## config.mk

```make
export PLATFORM = ihp-sg13g2
export DESIGN_NAME = store_buffer
export DESIGN_NICKNAME = d
export VERILOG_FILES = /design/src/rtl/store_buffer.sv
export SDC_FILE = /design/constraint.sdc
export NUM_CORES = 1
export LEC_CHECK = 0
export ABC_AREA = 1
export BUFFER_PORTS_ARGS = -buffer_cell sg13g2_buf_2
export CAP_MARGIN = 20
export CORE_UTILIZATION = 50
export DETAILED_ROUTE_END_ITERATION = 8
export PLACE_DENSITY = 0.71
export SETUP_SLACK_MARGIN = 0.3
export SLEW_MARGIN = 20
export SYNTH_ARGS = -nofsm -noshare
export SYNTH_HDL_FRONTEND = slang
export SYNTH_SLANG_ARGS = --single-unit
export TNS_END_PERCENT = 20
```

## constraint.sdc

```tcl
create_clock -name clk -period 6.89 [get_ports clk]
set_input_delay 1.378 -clock clk [delete_from_list [all_inputs] [get_ports clk]]
set_output_delay 1.378 -clock clk [all_outputs]
set_load 0.005 [all_outputs]
```

## src/rtl/store_buffer.sv

```systemverilog
// Four-entry write-back store buffer sitting between the CPU and data_mem.
// Define STORE_FWD_EN to forward pending store data to matching loads instead of stalling them.
module store_buffer (
    input  logic        clk,
    input  logic        rst,
    input  logic [31:0] cpu_addr,
    input  logic [31:0] cpu_wdata,
    input  logic        cpu_write,
    input  logic        cpu_read,
    input  logic        flush,
    output logic [31:0] cpu_rdata,
    output logic        cpu_stall,
    output logic        flush_done,
    output logic        full,
    output logic        empty,
    output logic [31:0] mem_address,
    output logic [31:0] mem_write_data,
    output logic        mem_write,
    output logic        mem_read,
    input  logic [31:0] mem_read_data
);

    typedef enum logic {RUN, FLUSH} state_t;

    logic [31:0] addr_q [4];
    logic [31:0] addr_d [4];
    logic [31:0] data_q [4];
    logic [31:0] data_d [4];
    logic [3:0]  valid_q, valid_d;
    logic [1:0]  head_q, head_d;
    logic [1:0]  tail_q, tail_d;
    logic [2:0]  count_q, count_d;
    state_t      state_q, state_d;
    logic        flush_done_q, flush_done_d;

    logic        hit;
    logic        hit_stall;
    logic        load_req;
    logic        load_miss;
    logic        drain;
    logic        enq;
`ifdef STORE_FWD_EN
    logic [31:0] fwd_data;
`endif

    assign full       = (count_q == 3'd4);
    assign empty      = (count_q == 3'd0);
    assign flush_done = flush_done_q;

    // Walk entries oldest to youngest so the last match seen is the youngest store.
    always_comb begin : lookup_proc
        logic [1:0] idx;
        idx = '0;
        hit = 1'b0;
`ifdef STORE_FWD_EN
        fwd_data = '0;
`endif
        for (int k = 0; k < 4; k++) begin
            idx = head_q + 2'(k);
            if (valid_q[idx] && (addr_q[idx] == cpu_addr)) begin
                hit = 1'b1;
`ifdef STORE_FWD_EN
                fwd_data = data_q[idx];
`endif
            end
        end
    end

    always_comb begin
        load_req  = cpu_read && (state_q == RUN);
        load_miss = load_req && !hit;
        drain     = (count_q != 3'd0) && !load_miss;
        enq       = cpu_write && !cpu_read && (state_q == RUN) && !full;
`ifdef STORE_FWD_EN
        hit_stall = 1'b0;
`else
        hit_stall = hit;
`endif

        cpu_stall      = 1'b0;
        cpu_rdata      = '0;
        mem_read       = 1'b0;
        mem_write      = 1'b0;
        mem_address    = '0;
        mem_write_data = '0;

        if (state_q == FLUSH)
            cpu_stall = cpu_read || cpu_write;
        else if (cpu_read)
            cpu_stall = cpu_write || hit_stall;
        else
            cpu_stall = cpu_write && full;

        // A missing load owns the memory port; otherwise the head entry drains.
        if (load_miss) begin
            mem_read    = 1'b1;
            mem_address = cpu_addr;
            cpu_rdata   = mem_read_data;
        end else if (drain) begin
            mem_write      = 1'b1;
            mem_address    = addr_q[head_q];
            mem_write_data = data_q[head_q];
        end
`ifdef STORE_FWD_EN
        if (load_req && hit)
            cpu_rdata = fwd_data;
`endif
    end

    always_comb begin
        addr_d       = addr_q;
        data_d       = data_q;
        valid_d      = valid_q;
        head_d       = head_q;
        tail_d       = tail_q;
        state_d      = state_q;
        flush_done_d = 1'b0;

        if (enq) begin
            addr_d[tail_q]  = cpu_addr;
            data_d[tail_q]  = cpu_wdata;
            valid_d[tail_q] = 1'b1;
            tail_d          = tail_q + 2'd1;
        end
        if (drain) begin
            valid_d[head_q] = 1'b0;
            head_d          = head_q + 2'd1;
        end
        count_d = count_q + 3'(enq) - 3'(drain);

        case (state_q)
            RUN: begin
                if (flush)
                    state_d = FLUSH;
            end
            FLUSH: begin
                if (count_d == 3'd0) begin
                    state_d      = RUN;
                    flush_done_d = 1'b1;
                end
            end
            default: state_d = RUN;
        endcase
    end

    always_ff @(posedge clk) begin
        if (rst) begin
            for (int i = 0; i < 4; i++) begin
                addr_q[i] <= '0;
                data_q[i] <= '0;
            end
            valid_q      <= '0;
            head_q       <= '0;
            tail_q       <= '0;
            count_q      <= '0;
            state_q      <= RUN;
            flush_done_q <= 1'b0;
        end else begin
            addr_q       <= addr_d;
            data_q       <= data_d;
            valid_q      <= valid_d;
            head_q       <= head_d;
            tail_q       <= tail_d;
            count_q      <= count_d;
            state_q      <= state_d;
            flush_done_q <= flush_done_d;
        end
    end

endmodule

```

==> out/results.tsv, run 1 <==
metric	value	unit
top_reg_cell synth	dfrbpq_1	
initial drt markers	1106	
PostCTS Resize Cnt	0	
Critical R2R Capture	state_q	
CP Data Required Time	5.51	ns
max-fanout violation count	0	
Yosys cell types	27	
Hold Path Stages	2	
worst hold endpoint	addr_q[33]	
CTS Hold Bufs	0	
syn avg cell area	13.29	sq um
Int Power	3.668	mW
synthesis-to-finish area growth	14.81	%
DRT Wirelength	78830	um
tap cells	0	
r2r worst-path depth	22	
DRC errors left	0	
Slowest-stage cell, CP	buf_1	
R2R Path Start	head_q[0]	
Pleak	1850	nW
status	finished clean	
grt total ovfl	0	
relative slew slack	0.8131	
Avg WL per Cell	26.22	um
Psw	1.631	mW
Multi-input gate area	15930	sq um
worst-margin pin slew	0.4686	ns
Logic pwr share	0.298	
max_cap viols	0	
Core Rows	67	
Ys Warns	1	
hold path start	addr_q[33]	
DIE AREA	84360	sq um
I/O pins	203	
Crit. End Element	output port	
Total GRT Usage	0.1195	
endpoints failing hold	0	
Initial Utilization	0.5055	
Switching Share	0.3077	
CTS buffer count	43	
Worst-path clk slew	0.03	ns
post-synth top area cell	dfrbpq_1	
Worst-Skew Late Latency	0.32	ns
vias post-DR	18233	
top routing layer in use	Metal5	
Synth Instances	2456	
Routed Metal2 length	39860	um
CP max stage delay	0.22	ns
vias in the first global route	17802	
first drt pass iteration count	5	
peak supply drop	3.598	mV
Max Transition Viols Final	0	
Fillers	3694	
Die Y	290.5	um
Max Clock Freq	192.6	MHz
# H-tree levels	3	
CP most frequent cell	buf_1	
CP Launch Type	register	
initial antenna violation count	0	
Post-DRT Antenna Nets	0	
Final period util	0.7534	
Ant. Diodes	0	
FF/Latch Area	13180	sq um
sequential fraction of the synthesis area	0.4039	
Crit Path Class	register to output port	
count leader, synth	nand2_1	
core area	64550	sq um
clock network power share	0.272	
final core utilization	0.5803	
half-perimeter wire length after placement	62900	um
CP cell instances	buf_1 > buf_1 > buf_1 > buf_1 > buf_1 > buf_1 > nand2_1 > nand3_1 > nand2_1 > xnor2_1 > nand4_1 > nor2_1 > nor2b_1 > nor2_1 > nand3_1 > nand2_1 > buf_1 > buf_1 > buf_1 > buf_1 > a21oi_1 > buf_2	
post-CTS setup buffer count	0	
Final Wtd Congestion	0.5142	
most frequent cells after synthesis	nand2_1 (603), a21oi_1 (339), o21ai_1 (325), dfrbpq_1 (269), nand3_1 (191)	
Die W	290.5	um
TritonCTS clock tree	built	
maximum root-to-sink buffer count	3	
RSZ-0062 raised after global routing	no	
Final setup viols	0	
first-pass GRT wire length	120400	um
Synth Register Bits	269	
ratio of cells with drive above 1 in the final layout	0.1011	
top cells by area, synth	dfrbpq_1 (40%), nand2_1 (13%), a21oi_1 (9.4%)	
Flop pwr share	0.429	
pin count of the biggest net entering global routing	9	
Metal3 wire len	34260	um
reg2reg setup slack	3.29	ns
CTS root buf	buf_8	
Max Fanout on Critical Path	8	
Via-to-Cell Ratio	6.064	
routed wl Metal4	4634	um
Worst EP arrival	3.81	ns
post-synth top area share	0.4039	
setup TNS	0	ns
Final #Nets	3103	
min cycle time layout	5.191	ns
PwrDens	141.5	nW/um^2
Hold Crit Class	register to register	
mapped cell area	32630	sq um
PortBufs	202	
CTS sink cnt	269	
Clock Skew	0.02294	ns
how the worst max path moves through the flow:
| stage | to | from | cells past startpoint | slack [ns] |
|---|---|---|---|---|
| floorplan | mem_address[10] | cpu_addr[7] | 16 | 2.86 |
| global placement | mem_write_data[13] | cpu_addr[2] | 18 | 1.96 |
| detailed placement | mem_write_data[3] | cpu_addr[29] | 19 | 1.91 |
| CTS | mem_write_data[3] | head_q[0] | 25 | 1.68 |
| global route | mem_write_data[3] | head_q[0] | 25 | 1.25 |
| finish | mem_write_data[3] | head_q[0] | 22 | 1.70 |
per-layer routing:
metal	vias to the layer above	global-route usage
Metal2	8388	0.2948
Metal5	-	0
Metal1	9180	-
Metal3	654	0.1881
Metal4	11	0.006198
through the flow:
stage | hold slack, ns | cell area (sq um) | instances | setup slack, ns | power, mW
detailed placement | 0.3031 | 35410 | 2957 | 1.907 | 3.843
global placement | 0.2954 | 35410 | 2957 | 1.959 | 3.811
CTS | 0.3103 | 37460 | 3007 | 1.680 | 5.286
floorplan | 0.2791 | 34570 | 2724 | 2.860 | 3.652
finish | 0.3095 | 37460 | 3007 | 1.699 | 5.301
global route | 0.3307 | 37460 | 3007 | 1.254 | 5.537
final cells by class:
cell class / instances / share of cell area
Multi-Input combinational cell: 1839 / 0.4251
Sequential cell: 269 / 0.3518
Inverter: 132 / 0.01966
Clock buffer: 50 / 0.05473
Tie cell: 269 / 0.05211
Timing Repair Buffer: 448 / 0.09662
logic make-up (layout without fill, tap and decap cells):
kind of cell	Yosys count	count (layout)	share of synthesized area
compound gates	734	734	0.2082
xor+xnor	62	62	0.02758
buf+inv	347	630	0.1078
flops	269	269	0.4039
other cells	1	269	0.0002224
simple gates	1043	1043	0.2522
power groups by stage:
stage | clock, mW | combinational (mW) | sequential [mW]
after CTS | 1.45 | 1.56 | 2.27
after detailed placement | 0 | 1.55 | 2.29
after global routing | 1.51 | 1.74 | 2.28
final | 1.44 | 1.58 | 2.27
after floorplan | 0 | 1.38 | 2.28
after global placement | 0 | 1.52 | 2.29
cell usage in the layout, fill, tap and decap left out:
| cell type | netlist | final |
|---|---|---|
| a21oi_2 | 2 | 2 |
| nand2_1 | 603 | 603 |
| nor2_2 | 7 | 7 |
| inv_1 | 130 | 130 |
| buf_1 | 139 | 245 |
| inv_4 | 1 | 1 |
| a21o_1 | 2 | 2 |
| tiehi | 1 | 269 |
| inv_8 | 1 | 1 |
| dfrbpq_1 | 269 | 269 |
| nor3_1 | 9 | 9 |
| buf_16 | 15 | 40 |
| nor3_2 | 2 | 2 |
| a22oi_1 | 66 | 66 |
| nand3_1 | 191 | 191 |
| o21ai_1 | 325 | 325 |
| nor2b_1 | 42 | 42 |
| nand4_1 | 3 | 3 |
| buf_2 | 17 | 203 |
| a21oi_1 | 339 | 339 |
| nand2b_1 | 12 | 12 |
| nor2_1 | 133 | 133 |
| and2_1 | 3 | 3 |
| nand2_2 | 38 | 38 |
| buf_8 | 33 | 10 |
| xnor2_1 | 62 | 62 |
flip-flops by register name, indices dropped and copies added, names as in the netlist:
register / count
state_q: 1
flush_done: 1
tail_q: 2
valid_q: 4
addr_q: 128
data_q: 128
count_q: 3
head_q: 2
critical path: cells and delay by family (launching register included):
family,cells,cell delay (ns)
AND/OR/NAND/NOR,9,1.02
AO/OA/AOI/OAI,1,0.11
XOR/XNOR,1,0.14
buffers and inverters,11,2.00
flip-flops,1,0.20
Power figures use the tool's default switching activity.
==> inputs of run 2 (changes only) <==
==> constraint.sdc (replaced) <==
create_clock -name clk -period 5.2 [get_ports clk]
set_input_delay 1.04 -clock clk [delete_from_list [all_inputs] [get_ports clk]]
set_output_delay 1.04 -clock clk [all_outputs]
set_load 0.005 [all_outputs]
==> out/results.tsv, run 2 (synthesis gave the netlist of run 1 again) <==
metric	value	unit
pin count of the biggest net entering global routing	9	
# H-tree levels	3	
cell family with most CP delay	buffers and inverters	
first-pass GRT wire length	120200	um
synthesis-to-finish area growth	14.96	%
TritonCTS clock tree	built	
CTS sink cnt	269	
Max Fanout on Critical Path	8	
status	finished clean	
Core Rows	67	
tap cells	0	
Worst EP arrival	3.53	ns
peak supply drop	16.01	mV
max_cap viols	0	
Clock Skew	0.01116	ns
CP max stage delay	0.30	ns
Post-DRT Antenna Nets	0	
Final Wtd Congestion	0.5139	
max-fanout violation count	0	
first drt pass iteration count	5	
Hold Crit Class	register to register	
Initial Utilization	0.5055	
CTS Hold Bufs	0	
Max Clock Freq	219.0	MHz
vias in the first global route	17768	
Psw	2.165	mW
Pleak	1846	nW
Total GRT Usage	0.1191	
relative slew slack	0.8509	
Max Transition Viols Final	0	
commonest non-fill, non-tap cells in the layout	nand2_1 (602), a21oi_1 (339), o21ai_1 (325), dfrbpq_1 (269), tiehi (269)	
commonest non-fill, non-tap cell in the layout	nand2_1	
Ant. Diodes	0	
Final #Nets	3107	
ratio of cells with drive above 1 in the final layout	0.1040	
setup TNS	0	ns
Worst-path clk slew	0.03	ns
grt total ovfl	0	
Avg WL per Cell	26.18	um
clock network power share	0.272	
PortBufs	202	
Via-to-Cell Ratio	6.056	
Int Power	4.878	mW
Die W	290.5	um
maximum root-to-sink buffer count	3	
reg2reg setup slack	1.70	ns
Worst Path Buf+Inv	9	
Flop pwr share	0.429	
CP cell instances	buf_1 > buf_1 > nand2_1 > nand2_2 > buf_1 > buf_1 > nand2_1 > nand2_1 > xnor2_1 > nor2_1 > nand2_1 > nor2_1 > nand2_1 > nor3_2 > nor2_2 > nand3_1 > buf_1 > buf_2 > nand2_2 > buf_1 > buf_1 > o21ai_1 > buf_2	
initial drt markers	1327	
Crit Path Class	register to output port	
half-perimeter wire length after placement	63500	um
DRC errors left	0	
PwrDens	187.8	nW/um^2
CP Data Required Time	4.16	ns
Crit. End Element	output port	
I/O pins	203	
RSZ-0062 raised after global routing	no	
worst-margin pin slew	0.3740	ns
final core utilization	0.5811	
endpoints failing hold	0	
Final period util	0.8783	
CP Launch Type	register	
CTS buffer count	43	
min cycle time layout	4.567	ns
core area	64550	sq um
Die Y	290.5	um
CP most frequent cell	buf_1	
Largest regs	addr_q x128, data_q x128, valid_q x4	
Final setup viols	0	
Switching Share	0.3073	
Logic pwr share	0.299	
Worst-Skew Late Latency	0.32	ns
vias post-DR	18234	
DRT Wirelength	78810	um
CTS root buf	buf_8	
DIE AREA	84360	sq um
initial antenna violation count	0	
Slowest-stage cell, CP	dfrbpq_1	
==> run 2: final cells by class <==
class | instances | area [sq um]
sequential | 269 | 13180
fill | 3709 | 27040
tie | 269 | 1952
inverter | 132 | 736.6
multi-input combinational | 1839 | 15930
clock buffer | 50 | 2050
timing repair buffer | 452 | 3663
==> run 2: worst reg2reg max path, stage by stage (launching register included) <==
cell,delay (ns)
dfrbpq_1,0.30
buf_1,0.20
buf_1,0.18
nand2_1,0.11
nand2_2,0.11
buf_1,0.17
buf_1,0.24
nand2_1,0.09
nand2_1,0.05
xnor2_1,0.10
nor2_1,0.12
nand2_1,0.07
nor2_1,0.12
nand2_1,0.12
nor3_2,0.10
nor2_2,0.05
nand3_1,0.10
buf_1,0.09
buf_2,0.13
nand2_2,0.16
buf_1,0.23
nand2_1,0.14
nand3_1,0.10
nand2_1,0.08
nand2_2,0.05
nor2_2,0.08
nand2_2,0.05
nor2_2,0.04
==> run 2: power by group through the flow <==
| stage | logic, mW | clock network, mW | registers (mW) |
|---|---|---|---|
| final | 2.11 | 1.91 | 3.02 |
| after global routing | 2.34 | 2.00 | 3.03 |
| after CTS | 2.07 | 1.93 | 3.02 |
| after detailed placement | 2.06 | 0 | 3.04 |
| after global placement | 2.02 | 0 | 3.04 |
| after floorplan | 1.82 | 0 | 3.02 |
==> run 2: path summary, 6_finish.rpt <==
| path | end | depth (start not counted) | from |
|---|---|---|---|
| max | mem_address[1] | 23 | head_q[0] |
| min | addr_q[114] | 2 | addr_q[114] |
| max reg2reg | flush_done | 27 | head_q[0] |
| min reg2reg | addr_q[114] | 2 | addr_q[114] |
==> run 2: per-stage QoR <==
step                hold slack (ns)  cell area (sq um)  total power, mW  instances  worst slack [ns]
floorplan                    0.2791              34570            4.838       2724             1.846
global placement             0.2915              35410            5.058       2956            0.6909
detailed placement           0.2926              35410            5.108       2956            0.6982
CTS                          0.3004              37460            7.020       3006            0.3328
global route                 0.3196              37510            7.376       3011            0.2990
finish                       0.3041              37510            7.044       3011            0.6331
==> run 2: what timing repair did <==
action                                  in CTS  in global routing
setup buffers                                0                  5
resized for setup                            0                  5
hold endpoints to repair                     0                  0
endpoints found under the setup margin       0                 72
==> run 2: layer usage <==
layer | wire length (um) | track usage
Metal2 | 38690 | 0.2896
Metal3 | 34490 | 0.1886
Metal4 | 5547 | 0.008992
Metal5 | 78 | 0
==> inputs of run 3 (changes only) <==
==> constraint.sdc (replaced) <==
create_clock -name clk -period 4.69 [get_ports clk]
set_input_delay 0.938 -clock clk [delete_from_list [all_inputs] [get_ports clk]]
set_output_delay 0.938 -clock clk [all_outputs]
set_load 0.005 [all_outputs]
==> out/results.tsv, run 3 (synthesis gave the netlist of run 1 again) <==
metric	value	unit
status	finished clean	
half-perimeter wire length after placement	63810	um
Worst-path clk slew	0.03	ns
DIE AREA	84360	sq um
Core Rows	67	
CP Launch Type	register	
Final setup viols	0	
setup ws final	0.5480	ns
# H-tree levels	3	
Int Power	5.409	mW
endpoints failing hold	0	
initial drt markers	1324	
Max Fanout on Critical Path	8	
Worst EP arrival	3.20	ns
Avg WL per Cell	26.29	um
I/O pins	203	
Logic pwr share	0.300	
Flop pwr share	0.428	
Initial Utilization	0.5055	
Post-Place Cells	2964	
max-fanout violation count	0	
setup TNS	0	ns
RSZ-0062 raised after global routing	no	
CTS root buf	buf_8	
DRT Wirelength	79260	um
Worst-Skew Late Latency	0.33	ns
min cycle time layout	4.142	ns
CP Data Required Time	3.75	ns
Psw	2.409	mW
vias in the first global route	17822	
commonest non-fill, non-tap cells in the layout	nand2_1 (602), a21oi_1 (339), o21ai_1 (325), tiehi (269), dfrbpq_1 (268)	
clock network power share	0.272	
commonest non-fill, non-tap cell in the layout	nand2_1	
pre-CTS setup slack	0.5856	ns
Hold Crit Class	register to register	
Fillers	3684	
Crit Path Class	register to output port	
Max Clock Freq	241.4	MHz
first-pass GRT wire length	120800	um
PortBufs	202	
synthesis-to-finish area growth	15.14	%
grt total ovfl	0	
Final period util	0.8832	
vias post-DR	18313	
CTS sink cnt	269	
Pleak	1843	nW
peak supply drop	8.253	mV
Die W	290.5	um
Final Wtd Congestion	0.5261	
PwrDens	208.2	nW/um^2
Ant. Diodes	0	
DRC errors left	0	
relative slew slack	0.8082	
first drt pass iteration count	4	
dpl cell area	35470	sq um
max_cap viols	0	
Clock Skew	0.01697	ns
pin count of the biggest net entering global routing	9	
initial antenna violation count	0	
Final #Nets	3111	
CTS buffer count	43	
Layout Cells excl Fill	3015	
Max Transition Viols Final	0	
worst-margin pin slew	0.4808	ns
maximum root-to-sink buffer count	3	
Switching Share	0.3080	
ratio of cells with drive above 1 in the final layout	0.1085	
Finished Cell Area	37570	sq um
Total GRT Usage	0.1205	
core area	64550	sq um
TritonCTS clock tree	built	
Die Y	290.5	um
Via-to-Cell Ratio	6.074	
tap cells	0	
Largest regs	addr_q x128, data_q x128, valid_q x4	
Crit. End Element	output port	
Post-DRT Antenna Nets	0	
Tot Pwr	7.820	mW
-- run 3: cell types whose count changed in the layout (fill, tap and decap cells not counted) --
cell      change
buf_1         -8
buf_2        +11
buf_4         +1
dfrbpq_1      -1
dfrbpq_2      +1
inv_1         -1
inv_2         +1
-- run 3: what timing repair did --
action	in CTS	in global routing
pin swaps	1	1
gates resized for setup	2	16
hold buffers	0	0
setup endpoints to repair	41	88
setup buffers	1	0
-- run 3: metal layers --
layer / track usage / routed length (um) / up-vias / share of wire
Metal1: - / - / 9212 / -
Metal4: 0.009703 / 5045 / 12 / 0.064
Metal5: 0 / 96 / - / 0.0012
Metal3: 0.1874 / 33980 / 683 / 0.43
Metal2: 0.2969 / 40140 / 8406 / 0.51
-- run 3: area by class of cell --
type / instances / area (sq um) / area share
clock buffers: 50 / 2050 / 0.05457
inverters: 132 / 738.5 / 0.01966
multi-input cells: 1839 / 15930 / 0.4240
flip-flops and latches: 269 / 13180 / 0.3508
tie cells: 269 / 1952 / 0.05197
repair buffers: 456 / 3720 / 0.09901
-- run 3: final timing paths --
path	start	end	slack [ns]	cells after the start
worst max-delay path	head_q[0]	mem_write_data[22]	0.55	22
worst min-delay path	addr_q[38]	addr_q[38]	0.30	2
worst max register to register	head_q[0]	state_q	1.25	26
worst min register to register	addr_q[38]	addr_q[38]	0.30	2
-- run 3: power by group through the flow --
stage / sequential [mW] / clock (mW) / combinational, mW
floorplan: 3.34 / 0 / 2.02
global placement: 3.37 / 0 / 2.24
detailed placement: 3.37 / 0 / 2.29
CTS: 3.35 / 2.13 / 2.30
global route: 3.36 / 2.23 / 2.59
finish: 3.35 / 2.13 / 2.34
-- run 3: per-stage QoR --
stage,hold WS [ns],util
2_1_floorplan,0.2791,-
3_5_place_dp,0.2973,0.5495
3_3_place_gp,0.2965,0.5495
5_1_grt,0.3241,0.5820
4_1_cts,0.3053,0.5815
6_report,0.3029,0.5820
-- run 3: worst max-delay path, stage by stage, from the launching register on --
cell      delay (ns)
dfrbpq_2        0.25
buf_2           0.17
buf_1           0.16
buf_2           0.15
buf_2           0.14
buf_1           0.13
nand2_1         0.10
nand3_1         0.06
nand2_1         0.13
xnor2_1         0.17
nand2_1         0.13
nor2_1          0.09
nand2_1         0.06
nor2_1          0.06
nand2_1         0.06
nor2b_1         0.08
nor2_1          0.06
nand3_1         0.09
nand2_2         0.17
buf_2           0.17
buf_1           0.18
a21oi_1         0.14
buf_2           0.11
